--- src/rtl/bk_add_sched.sv ---
// Round-robin multi-precision add sequencer around one shared external adder.
// Carry is chained across the words of a burst with a second (+1) adder pass.
module bk_add_sched #(
    parameter int W    = 12,
    parameter int NREQ = 2,
    parameter int IDW  = 1
) (
    input  logic              clk,
    input  logic              rst,
    input  logic [NREQ-1:0]   req_valid,
    output logic [NREQ-1:0]   req_ready,
    input  logic [NREQ*W-1:0] req_a,
    input  logic [NREQ*W-1:0] req_b,
    input  logic [NREQ-1:0]   req_last,
    output logic [2*W-1:0]    add_in,
    input  logic [W:0]        add_out,
    output logic              rsp_valid,
    input  logic              rsp_ready,
    output logic [W-1:0]      rsp_sum,
    output logic              rsp_cout,
    output logic              rsp_last,
    output logic [IDW-1:0]    rsp_id
);

    typedef enum logic [2:0] {IDLE, WORD, PASS1, PASS2, RESP} state_t;

    state_t          state, state_nxt;
    logic [IDW-1:0]  g, ptr, rr_idx, hi_idx, lo_idx;
    logic            rr_hit, hi_hit, lo_hit;
    logic            cin, hs;
    logic [W-1:0]    op_a, op_b, s1, sum_r, sel_a, sel_b;
    logic            op_last, c1, cout_r, sel_last;

    function automatic logic [2*W-1:0] interleave(input logic [W-1:0] a, input logic [W-1:0] b);
        logic [2*W-1:0] v;
        for (int k = 0; k < W; k++) begin
            v[2*k]   = a[k];
            v[2*k+1] = b[k];
        end
        return v;
    endfunction

    function automatic logic [IDW-1:0] wrap_inc(input logic [IDW-1:0] i);
        if (i == IDW'(NREQ-1))
            return '0;
        return i + IDW'(1);
    endfunction

    // First valid requester at or after ptr; fall back to the lowest valid one (wrap).
    always_comb begin
        hi_hit = 1'b0;
        hi_idx = '0;
        lo_hit = 1'b0;
        lo_idx = '0;
        for (int j = NREQ-1; j >= 0; j--) begin
            if (req_valid[j]) begin
                lo_hit = 1'b1;
                lo_idx = IDW'(j);
                if (j >= int'(ptr)) begin
                    hi_hit = 1'b1;
                    hi_idx = IDW'(j);
                end
            end
        end
        rr_hit = lo_hit;
        rr_idx = hi_hit ? hi_idx : lo_idx;
    end

    always_comb begin
        sel_a     = '0;
        sel_b     = '0;
        sel_last  = 1'b0;
        req_ready = '0;
        for (int j = 0; j < NREQ; j++) begin
            if (g == IDW'(j)) begin
                sel_a        = req_a[j*W +: W];
                sel_b        = req_b[j*W +: W];
                sel_last     = req_last[j];
                req_ready[j] = (state == WORD) && req_valid[j];
            end
        end
        hs = |req_ready;
    end

    always_comb begin
        state_nxt = state;
        add_in    = '0;
        case (state)
            IDLE:    if (rr_hit) state_nxt = WORD;
            WORD:    if (hs) state_nxt = PASS1;
            PASS1: begin
                add_in    = interleave(op_a, op_b);
                state_nxt = cin ? PASS2 : RESP;
            end
            PASS2: begin
                add_in    = interleave(s1, W'(1));
                state_nxt = RESP;
            end
            RESP:    if (rsp_ready) state_nxt = op_last ? IDLE : WORD;
            default: state_nxt = IDLE;
        endcase
    end

    always_ff @(posedge clk or posedge rst) begin
        if (rst)
            state <= IDLE;
        else
            state <= state_nxt;
    end

    always_ff @(posedge clk or posedge rst) begin
        if (rst) begin
            g       <= '0;
            ptr     <= '0;
            cin     <= 1'b0;
            op_a    <= '0;
            op_b    <= '0;
            op_last <= 1'b0;
            s1      <= '0;
            c1      <= 1'b0;
            sum_r   <= '0;
            cout_r  <= 1'b0;
        end else begin
            case (state)
                IDLE: if (rr_hit) g <= rr_idx;
                WORD: begin
                    if (hs) begin
                        op_a    <= sel_a;
                        op_b    <= sel_b;
                        op_last <= sel_last;
                    end
                end
                PASS1: begin
                    s1 <= add_out[W-1:0];
                    c1 <= add_out[W];
                    if (!cin) begin
                        sum_r  <= add_out[W-1:0];
                        cout_r <= add_out[W];
                    end
                end
                PASS2: begin
                    // c1 and the +1 carry can never both be set, so OR is the true carry.
                    sum_r  <= add_out[W-1:0];
                    cout_r <= c1 | add_out[W];
                end
                RESP: begin
                    if (rsp_ready) begin
                        if (op_last) begin
                            cin <= 1'b0;
                            ptr <= wrap_inc(g);
                        end else begin
                            cin <= cout_r;
                        end
                    end
                end
                default: ;
            endcase
        end
    end

    assign rsp_valid = (state == RESP);
    assign rsp_sum   = sum_r;
    assign rsp_cout  = cout_r;
    assign rsp_last  = op_last;
    assign rsp_id    = g;

endmodule

--- config.mk ---
export PLATFORM = ihp-sg13g2
export DESIGN_NAME = bk_add_sched
export DESIGN_NICKNAME = d
export VERILOG_FILES = /design/src/rtl/bk_add_sched.sv
export SDC_FILE = /design/constraint.sdc
export NUM_CORES = 1
export LEC_CHECK = 0
export BUFFER_PORTS_ARGS = -buffer_cell sg13g2_buf_4
export CORE_ASPECT_RATIO = 0.6
export CORE_UTILIZATION = 31
export DETAILED_ROUTE_END_ITERATION = 8
export PLACE_DENSITY = 0.53
export SLEW_MARGIN = 20
export SYNTH_ARGS = -nofsm -noshare
export SYNTH_HDL_FRONTEND = slang
export SYNTH_SLANG_ARGS = --single-unit
--- constraint.sdc ---
create_clock -name clk -period 1.5 [get_ports clk]
set_input_delay 0.225 -clock clk [delete_from_list [all_inputs] [get_ports clk]]
set_output_delay 0.225 -clock clk [all_outputs]
set_load 0.01 [all_outputs]
==> results of run 1 <==
-- power breakdown --
group,internal [uW],switching [uW]
combinational,1470,871
clock,1610,584
sequential,3130,293
total,6210,1750
-- kinds of logic (layout without fill, tap and decap cells) --
family                 count (synthesis)  in the layout  synth area share, %
DFF                                   57             57                 52.9
buffers and inverters                 34            195                 7.36
and+or+nand+nor                       48             48                 8.22
AOI/OAI and AO/OA                     20             20                 4.33
muxes                                 79             79                 27.2
-- flip-flops by register name (all words and copies together), names as in the netlist --
signal	count
c1	1
rsp_sum	12
ptr	1
cin	1
op_b	12
s1	12
op_a	12
rsp_last	1
state	3
rsp_id	1
rsp_cout	1
-- through the flow --
step                      cells  power, uW
after floorplan             238       5010
final                       399       7950
after global routing        399       8340
after CTS                   395       8000
after detailed placement    370       5770
after global placement      370       5750
-- cell type report --
class	count	area [sq um]	area share, %
repair buffers	152	1930	25.0
inverters	19	103	1.34
clock buffers	17	749	9.71
multi-input cells	147	2100	27.2
clock inverters	7	38.1	0.494
flip-flops and latches	57	2790	36.2
-- metal layers --
metal   up-vias  wire length [microns]  track usage, %
Metal4        0                     15               0
Metal3        6                   6190            11.2
Metal1     1181                      -               -
Metal2      956                   5430            12.3
Metal5        -                      0               0
-- Yosys cell counts, drive strengths merged (2+ instances only) --
| cell type | n | area share (%) |
|---|---|---|
| a21o | 12 | 2.9 |
| a21oi | 3 | 0.52 |
| a22oi | 2 | 0.41 |
| and2 | 11 | 1.9 |
| and4 | 2 | 0.55 |
| buf | 15 | 5.4 |
| dfrbpq | 57 | 53 |
| inv | 19 | 2.0 |
| mux2 | 79 | 27 |
| nand2 | 2 | 0.28 |
| nand2b | 3 | 0.62 |
| nand3 | 2 | 0.34 |
| nor2 | 19 | 2.7 |
| nor2b | 2 | 0.34 |
| nor3 | 2 | 0.34 |
| o21ai | 3 | 0.52 |
| or4 | 2 | 0.55 |
-- timing repair --
item                                    CTS  global route
endpoints found under the setup margin   21            21
setup buffers                             1             4
endpoints found under the hold margin     0             0
resized for setup                         6             6
-- worst min-delay path: stages --
cell and delay, ps:
buf_4 70, nand2_1 30, a22oi_1 50
-- worst paths after layout --
kind / endpoint / slack (ps) / cells past startpoint
max: add_in[10] / 90 / 7
min: rsp_id / 130 / 3
max reg2reg: op_b[9] / 280 / 4
min reg2reg: state[1] / 300 / 1
max in group asynchronous: op_b[9] / 810 / 4
min in group asynchronous: rsp_sum[3] / 380 / 3
==> qor.yml, run 1 <==
dr_total_vias: 2143
ys_seq_area_share_pct: 52.9
setup_viol: 0
die_h_microns: 136
placed_area_sq_um: 6850
crit_buf_inv: 4
ys_types: 26
synthCells: 238
finalWirelength_microns: 11600
p_leak_uw: 0.621
htree_levels: 4
grt_pass1_vias: 2528
syn-cell-area_sq_um: 5280
die_area_sq_um: 27700
via_per_inst: 5.37
drt_iter0_markers: 89
hp-start: "req_valid[1]"
overflow: 0
antenna_left: 0
fmax_ghz: 0.711
fp.coreArea_sq_um: 16500
ys_warn_count: 1
drv_slew: 0
cts_buffers: 17
cp_slowest_cell: "dfrbpq_1"
ir_drop_mv: 8.85
violations: "max-fanout violations"
design_area_sq_um: 7710
dr.pass1.iters: 3
crit_start: "state[2]"
syn2layout_area_growth_pct: 46.2
drc_errors: 0
setup_ws_ps: 93.7
rows: 26
pre_cts_slack_ps: 215
hold_buffers: 0
drv_fanout: 1
grt_max_degree: 17
path_clk_slew_ps: 30
max_slew_margin_pct: 88.5
hold_path.class: "in2reg"
crit_fanout: 7
ctsRootBufferMaster: "buf_8"
cts.sinks: 57
crit_chain: "buf_4 -> nand3b_1 -> buf_1 -> buf_2 -> nor2_1 -> a21o_1 -> buf_4"
powerDensity_nw_per_um2: 1030
critical_path.most_common_cell: "buf_4"
cts_tree: "built"
mostFrequentLayoutCell: "buf_4"
final_cell_mix: "buf_4 (110), mux2_1 (79), dfrbpq_1 (57)"
crit_type: "reg2out"
tap_cells: 0
cp_slowest_stage_delay_ps: 210
dp_hpwl_microns: 9580
final_util_pct: 46.7
clock_path_buffers: 2
fin_nets: 462
finalSetupTns_ps: 0
holdWs_ps: 126
cp_top_family: "buffers and inverters"
grt_pass1_wl_microns: 17400
finalHoldViolations: 0
status: "finished with violations"
fin_skew_ps: 4.40
synth-main-ff-cell: "dfrbpq_1"
dieWidth_microns: 203
drive_gt1_share_pct: 34.8
fin_crit_ps: 1410
detail_route.wl_per_cell_microns: 29.2
top_level_ports: 110
antenna_found_initial: 0
critPathLaunchType: "flip-flop"
synth.ff_latch_count: 57
synth_nets: 306
place_congestion: 0.515
initial_core_util_pct: 32.0
arrival_ps: 1180
worst_pin_slew_ps: 289
drv_cap: 0
worstPathRequired_ps: 1270
post-route-period-util_pct: 93.8
grtUsageTotal_pct: 5.88
synth_area_per_cell_sq_um: 22.2
fillers: 962
timing.rr.start: "state[2]"
n_antenna_cell: 0
clk_latency_ps: 290
endpoint_kind: "primary output"
port_buffers: 109
Note: power is estimated with default switching activity, not from simulation.
==> inputs of run 2 (changes only) <==
--- a/config.mk
+++ b/config.mk
@@ -7,9 +7,9 @@
 export LEC_CHECK = 0
 export BUFFER_PORTS_ARGS = -buffer_cell sg13g2_buf_4
 export CORE_ASPECT_RATIO = 0.6
-export CORE_UTILIZATION = 31
+export CORE_UTILIZATION = 46
 export DETAILED_ROUTE_END_ITERATION = 8
-export PLACE_DENSITY = 0.53
+export PLACE_DENSITY = 0.75
 export SLEW_MARGIN = 20
 export SYNTH_ARGS = -nofsm -noshare
 export SYNTH_HDL_FRONTEND = slang
==> run 2 against run 1 <==
Against the previous run: the flow still finishes with violations (max-fanout violations); utilization is 20 points higher; clock skew is 2.4 ps lower; register-to-register slack improved by 30 ps; non-clock buffer count shrank 6; hold slack worse by 41 ps; count of clock-buffer cells in the layout stayed put; setup slack worse by 5.4 ps; sequential power about the same.
==> qor.yml, run 2 (synthesis gave the netlist of run 1 again) <==
pre_cts_slack_ps: 265
drc_errors: 0
cp_top_family: "buffers and inverters"
rsz0062_at_grt: "true"
grt_pass1_wl_microns: 16800
clock_path_buffers: 2
die_h_microns: 118
finalWirelength_microns: 10900
detail_route.wl_per_cell_microns: 27.6
die_area_sq_um: 20400
hold_path.class: "in2reg"
crit_type: "reg2out"
drv_cap: 0
crit_fanout: 7
via_per_inst: 5.55
endpoint_kind: "primary output"
drt-metal2-wl_microns: 5510
cp_slowest_stage_delay_ps: 190
crit_chain: "nand2b_2 -> nor2_2 -> buf_8 -> buf_2 -> a21o_1 -> buf_4"
power.total_uw: 7020
fillers: 494
clk_latency_ps: 330
setup_viol: 0
violations: "max-fanout violations"
cp_slowest_cell: "dfrbpq_2"
drv_slew: 0
ctsRootBufferMaster: "buf_4"
drt_iter0_markers: 80
grtUsageTotal_pct: 7.50
cts_tree: "built"
cts.sinks: 57
drv_fanout: 1
wl_metal3_microns: 5310
final_util_pct: 67.1
fin_nets: 456
grt_pass1_vias: 2456
crit_buf_inv: 3
final_cell_mix: "buf_4 (110), mux2_1 (79), dfrbpq_1 (56)"
top_level_ports: 110
critPathLaunchType: "flip-flop"
tap_cells: 0
finalSetupTns_ps: 0
multiInputGateArea_sq_um: 2100
arrival_ps: 1190
port_buffers: 109
syn2layout_area_growth_pct: 39.1
p_leak_uw: 0.295
hold_buffers: 0
antenna_found_initial: 0
r2r_cells: 5
htree_levels: 4
dr_total_vias: 2183
hold-path-cell-count: 3
path_depth: 6
grt_max_degree: 17
post-route-period-util_pct: 94.1
drive_gt1_share_pct: 35.4
status: "finished with violations"
initial_core_util_pct: 48.2
ir_drop_mv: 7.80
fin_skew_ps: 2.05
holdWs_ps: 84.7
dp_hpwl_microns: 8940
overflow: 0
finalHoldViolations: 0
fp.coreArea_sq_um: 10900
n_antenna_cell: 0
dr.pass1.iters: 4
cts_buffers: 17
worstPathRequired_ps: 1270
fmax_ghz: 0.708
place_congestion: 0.568
setup_ws_ps: 88.3
regArea_sq_um: 2790
top_layer_used: "Metal4"
worst_pin_slew_ps: 263
metal4_wirelength_microns: 50
dieWidth_microns: 173
rows: 21
fin_crit_ps: 1410
powerDensity_nw_per_um2: 957
path_clk_slew_ps: 30
max_slew_margin_pct: 89.5
antenna_left: 0
mostFrequentLayoutCell: "buf_4"
## run 2: layout make-up
cell class | count | share of cell area, %
clock buffer | 17 | 5.34
clock inverter | 7 | 0.519
inverter | 19 | 1.41
multi-input combinational | 147 | 28.6
sequential | 57 | 38.1
timing repair buffer | 146 | 26.0
## run 2: routing by layer
layer   vias up  global-route usage [%]
Metal5        -                       0
Metal4        0                       0
Metal1     1163                       -
Metal2     1011                    17.6
Metal3        9                    12.9
## run 2: worst register-to-register path: cells and delay by family (launching register included)
family	cells	stage delay, ps
muxes	2	400
buffers and inverters	2	390
DFF	1	230
and+or+nand+nor	1	60
## run 2: timing repair
action	4_1_cts	5_1_grt
setup buffers	1	2
pin swaps	1	3
endpoints found under the setup margin	15	19
gates cloned	0	0
gates resized for setup	2	8
## run 2: through the flow
stage / instances / instance area, sq um
floorplan: 238 / 5280
global placement: 366 / 6840
detailed placement: 366 / 6840
CTS: 391 / 7290
global route: 393 / 7340
finish: 393 / 7340
## run 2: worst paths after layout
check / from / endpoint / slack (ps)
min: req_valid[1] / rsp_id / 80
min reg2reg: op_b[1] / op_b[1] / 310
max reg2reg: rsp_id / op_a[8] / 310
max: state[2] / add_in[4] / 90
max in group asynchronous: rst / op_b[0] / 830
min in group asynchronous: rst / op_b[10] / 220
## run 2: where the power goes
group,total (uW),internal [uW],switching (uW)
clock network,1260,816,442
logic,2350,1470,871
registers,3420,3130,288
total,7020,5420,1600
==> inputs of run 3 (changes only) <==
--- a/config.mk
+++ b/config.mk
@@ -7,6 +7,7 @@
 export LEC_CHECK = 0
 export BUFFER_PORTS_ARGS = -buffer_cell sg13g2_buf_4
 export CORE_ASPECT_RATIO = 0.6
+export CORE_MARGIN = 20
 export CORE_UTILIZATION = 46
 export DETAILED_ROUTE_END_ITERATION = 8
 export PLACE_DENSITY = 0.75
==> run 3 against run 2 <==
Against the previous run: the run still ends with max-fanout violations unresolved; hold slack about the same; sequential share of layout area increased by 0.24 points; flip-flop and latch count unchanged; cell count decreased by 1.3%; via count down 2.5%; count of clock-buffer cells in the layout unchanged; utilization shrank 0.46 points; power shrank 0.65%; wire length is 3.4% higher; register-to-register slack worse by 40 ps; die area is 7.2% higher; critical path depth is the same.
==> qor.yml, run 3 (synthesis gave the netlist of run 1 again) <==
status: "finished with violations"
violations: "max-fanout violations"
syn2layout_area_growth_pct: 38.1
drt_iter0_markers: 97
crit_fanout: 5
finalHoldViolations: 0
grtUsageTotal_pct: 7.09
die_area_sq_um: 21900
p_seq_share_pct: 49.1
fmax_ghz: 0.705
grt_max_degree: 17
drv_fanout: 1
dieWidth_microns: 178
swShare_pct: 22.8
reg2reg_slack_ps: 270
worst_pin_slew_ps: 319
dr_total_vias: 2128
mostFrequentLayoutCell: "buf_4"
setup_viol: 0
clock_path_buffers: 2
critical_path.most_common_cell: "buf_4"
ir_drop_mv: 9.97
timing.rr.start: "rsp_id"
rows: 21
clk_latency_ps: 330
max_slew_margin_pct: 87.3
antenna_found_initial: 0
die_h_microns: 123
drt-metal2-wl_microns: 5660
crit_start: "state[2]"
initial_core_util_pct: 48.2
switchingPower_uw: 1590
drive_gt1_share_pct: 36.3
power.total_uw: 6980
drv_slew: 0
powerDensity_nw_per_um2: 957
worstPathRequired_ps: 1270
hold_path.class: "in2reg"
placed_area_sq_um: 6810
clockPowerShare_pct: 18.1
arrival_ps: 1190
fin_skew_ps: 2.78
final_cell_mix: "buf_4 (112), mux2_1 (79), dfrbpq_1 (57)"
cts.sinks: 57
p_leak_uw: 0.295
fp.coreArea_sq_um: 10900
top_layer_used: "Metal4"
design_area_sq_um: 7290
drv_cap: 0
fin_crit_ps: 1420
via_per_inst: 5.48
tap_cells: 0
htree_levels: 4
critPathLaunchType: "flip-flop"
detail_route.wl_per_cell_microns: 29.0
metal4_wirelength_microns: 51
crit_end: "add_in[4]"
port_buffers: 109
grt_pass1_vias: 2409
cts_tree: "built"
antenna_left: 0
n_antenna_cell: 0
fin_nets: 451
drc_errors: 0
wl_metal3_microns: 5530
endpoint_kind: "primary output"
cts_buffers: 17
worst_r2r_endpoint: "op_a[10]"
dp_hpwl_microns: 9270
ctsRootBufferMaster: "buf_4"
path_clk_slew_ps: 30
finalWirelength_microns: 11200
top_level_ports: 110
grt_pass1_wl_microns: 17100
crit_chain: "nand2b_2 -> nor2_2 -> buf_4 -> buf_1 -> a21o_1 -> buf_4"
place_congestion: 0.562
cp_slowest_stage_delay_ps: 190
crit_type: "reg2out"
dr.pass1.iters: 4
p_int_uw: 5390
hold_buffers: 0
overflow: 0
combPwrFrac_pct: 32.8
post-route-period-util_pct: 94.6
r2r_cells: 4
cp_slowest_cell: "dfrbpq_1"
## run 3: changes by cell type in the layout (fill, tap and decap cells not counted), sizes merged
cell	before	now
buf	163	158
## run 3: critical path, delay by kind of cell (launching register included)
kind	cells	cell delay, ps
buffers and inverters	3	310
AND/OR/NAND/NOR	2	220
flip-flops	1	190
AO/OA/AOI/OAI	1	140
## run 3: final cells by class
cell class	instances	area, sq um
multi-input combinational	147	2100
clock buffer	17	392
fill	512	3650
sequential	57	2790
timing repair buffer	141	1860
inverter	19	103
clock inverter	7	38.1
## run 3: worst min path at each step
stage                       startpoint         end  slack (ps)  cells past startpoint
final                     req_valid[1]      rsp_id          80                      3
after global placement         op_b[1]     op_b[1]         310                      1
after detailed placement       op_b[5]     op_b[5]         310                      1
after global routing        add_out[7]  rsp_sum[7]          60                      2
after floorplan                op_b[1]     op_b[1]         300                      1
after CTS                 req_valid[1]      rsp_id          70                      3
## run 3: layer usage
layer,vias to the layer above,track usage (%)
Metal1,1155,-
Metal4,0,0
Metal2,961,16.2
Metal3,12,12.5
Metal5,-,0
## run 3: power by group through the flow
| stage | registers, uW | clock network [uW] | logic, uW |
|---|---|---|---|
| after floorplan | 3370 | 0 | 1640 |
| after global routing | 3480 | 1350 | 2470 |
| after detailed placement | 3440 | 0 | 2280 |
| final | 3420 | 1260 | 2290 |
| after CTS | 3430 | 1280 | 2300 |
| after global placement | 3430 | 0 | 2230 |
## run 3: timing repair
action | in CTS | in global routing
pin swaps | 1 | 0
endpoints found under the setup margin | 19 | 18
setup buffers | 1 | 2
resized for setup | 4 | 3
endpoints found under the hold margin | 0 | 0
## run 3: through the flow
stage | util (%) | TNS (ps) | cells | hold WS [ps] | setup slack (ps)
2_1_floorplan | - | 0 | 238 | 298 | 67.9
5_1_grt | 66.6 | -0.0356 | 388 | 62.6 | -0.0356
3_5_place_dp | 62.3 | 0 | 361 | 310 | 265
4_1_cts | 66.4 | 0 | 386 | 73.0 | 7.13
6_report | 66.6 | 0 | 388 | 84.8 | 81.2
3_3_place_gp | 62.3 | 0 | 361 | 309 | 283
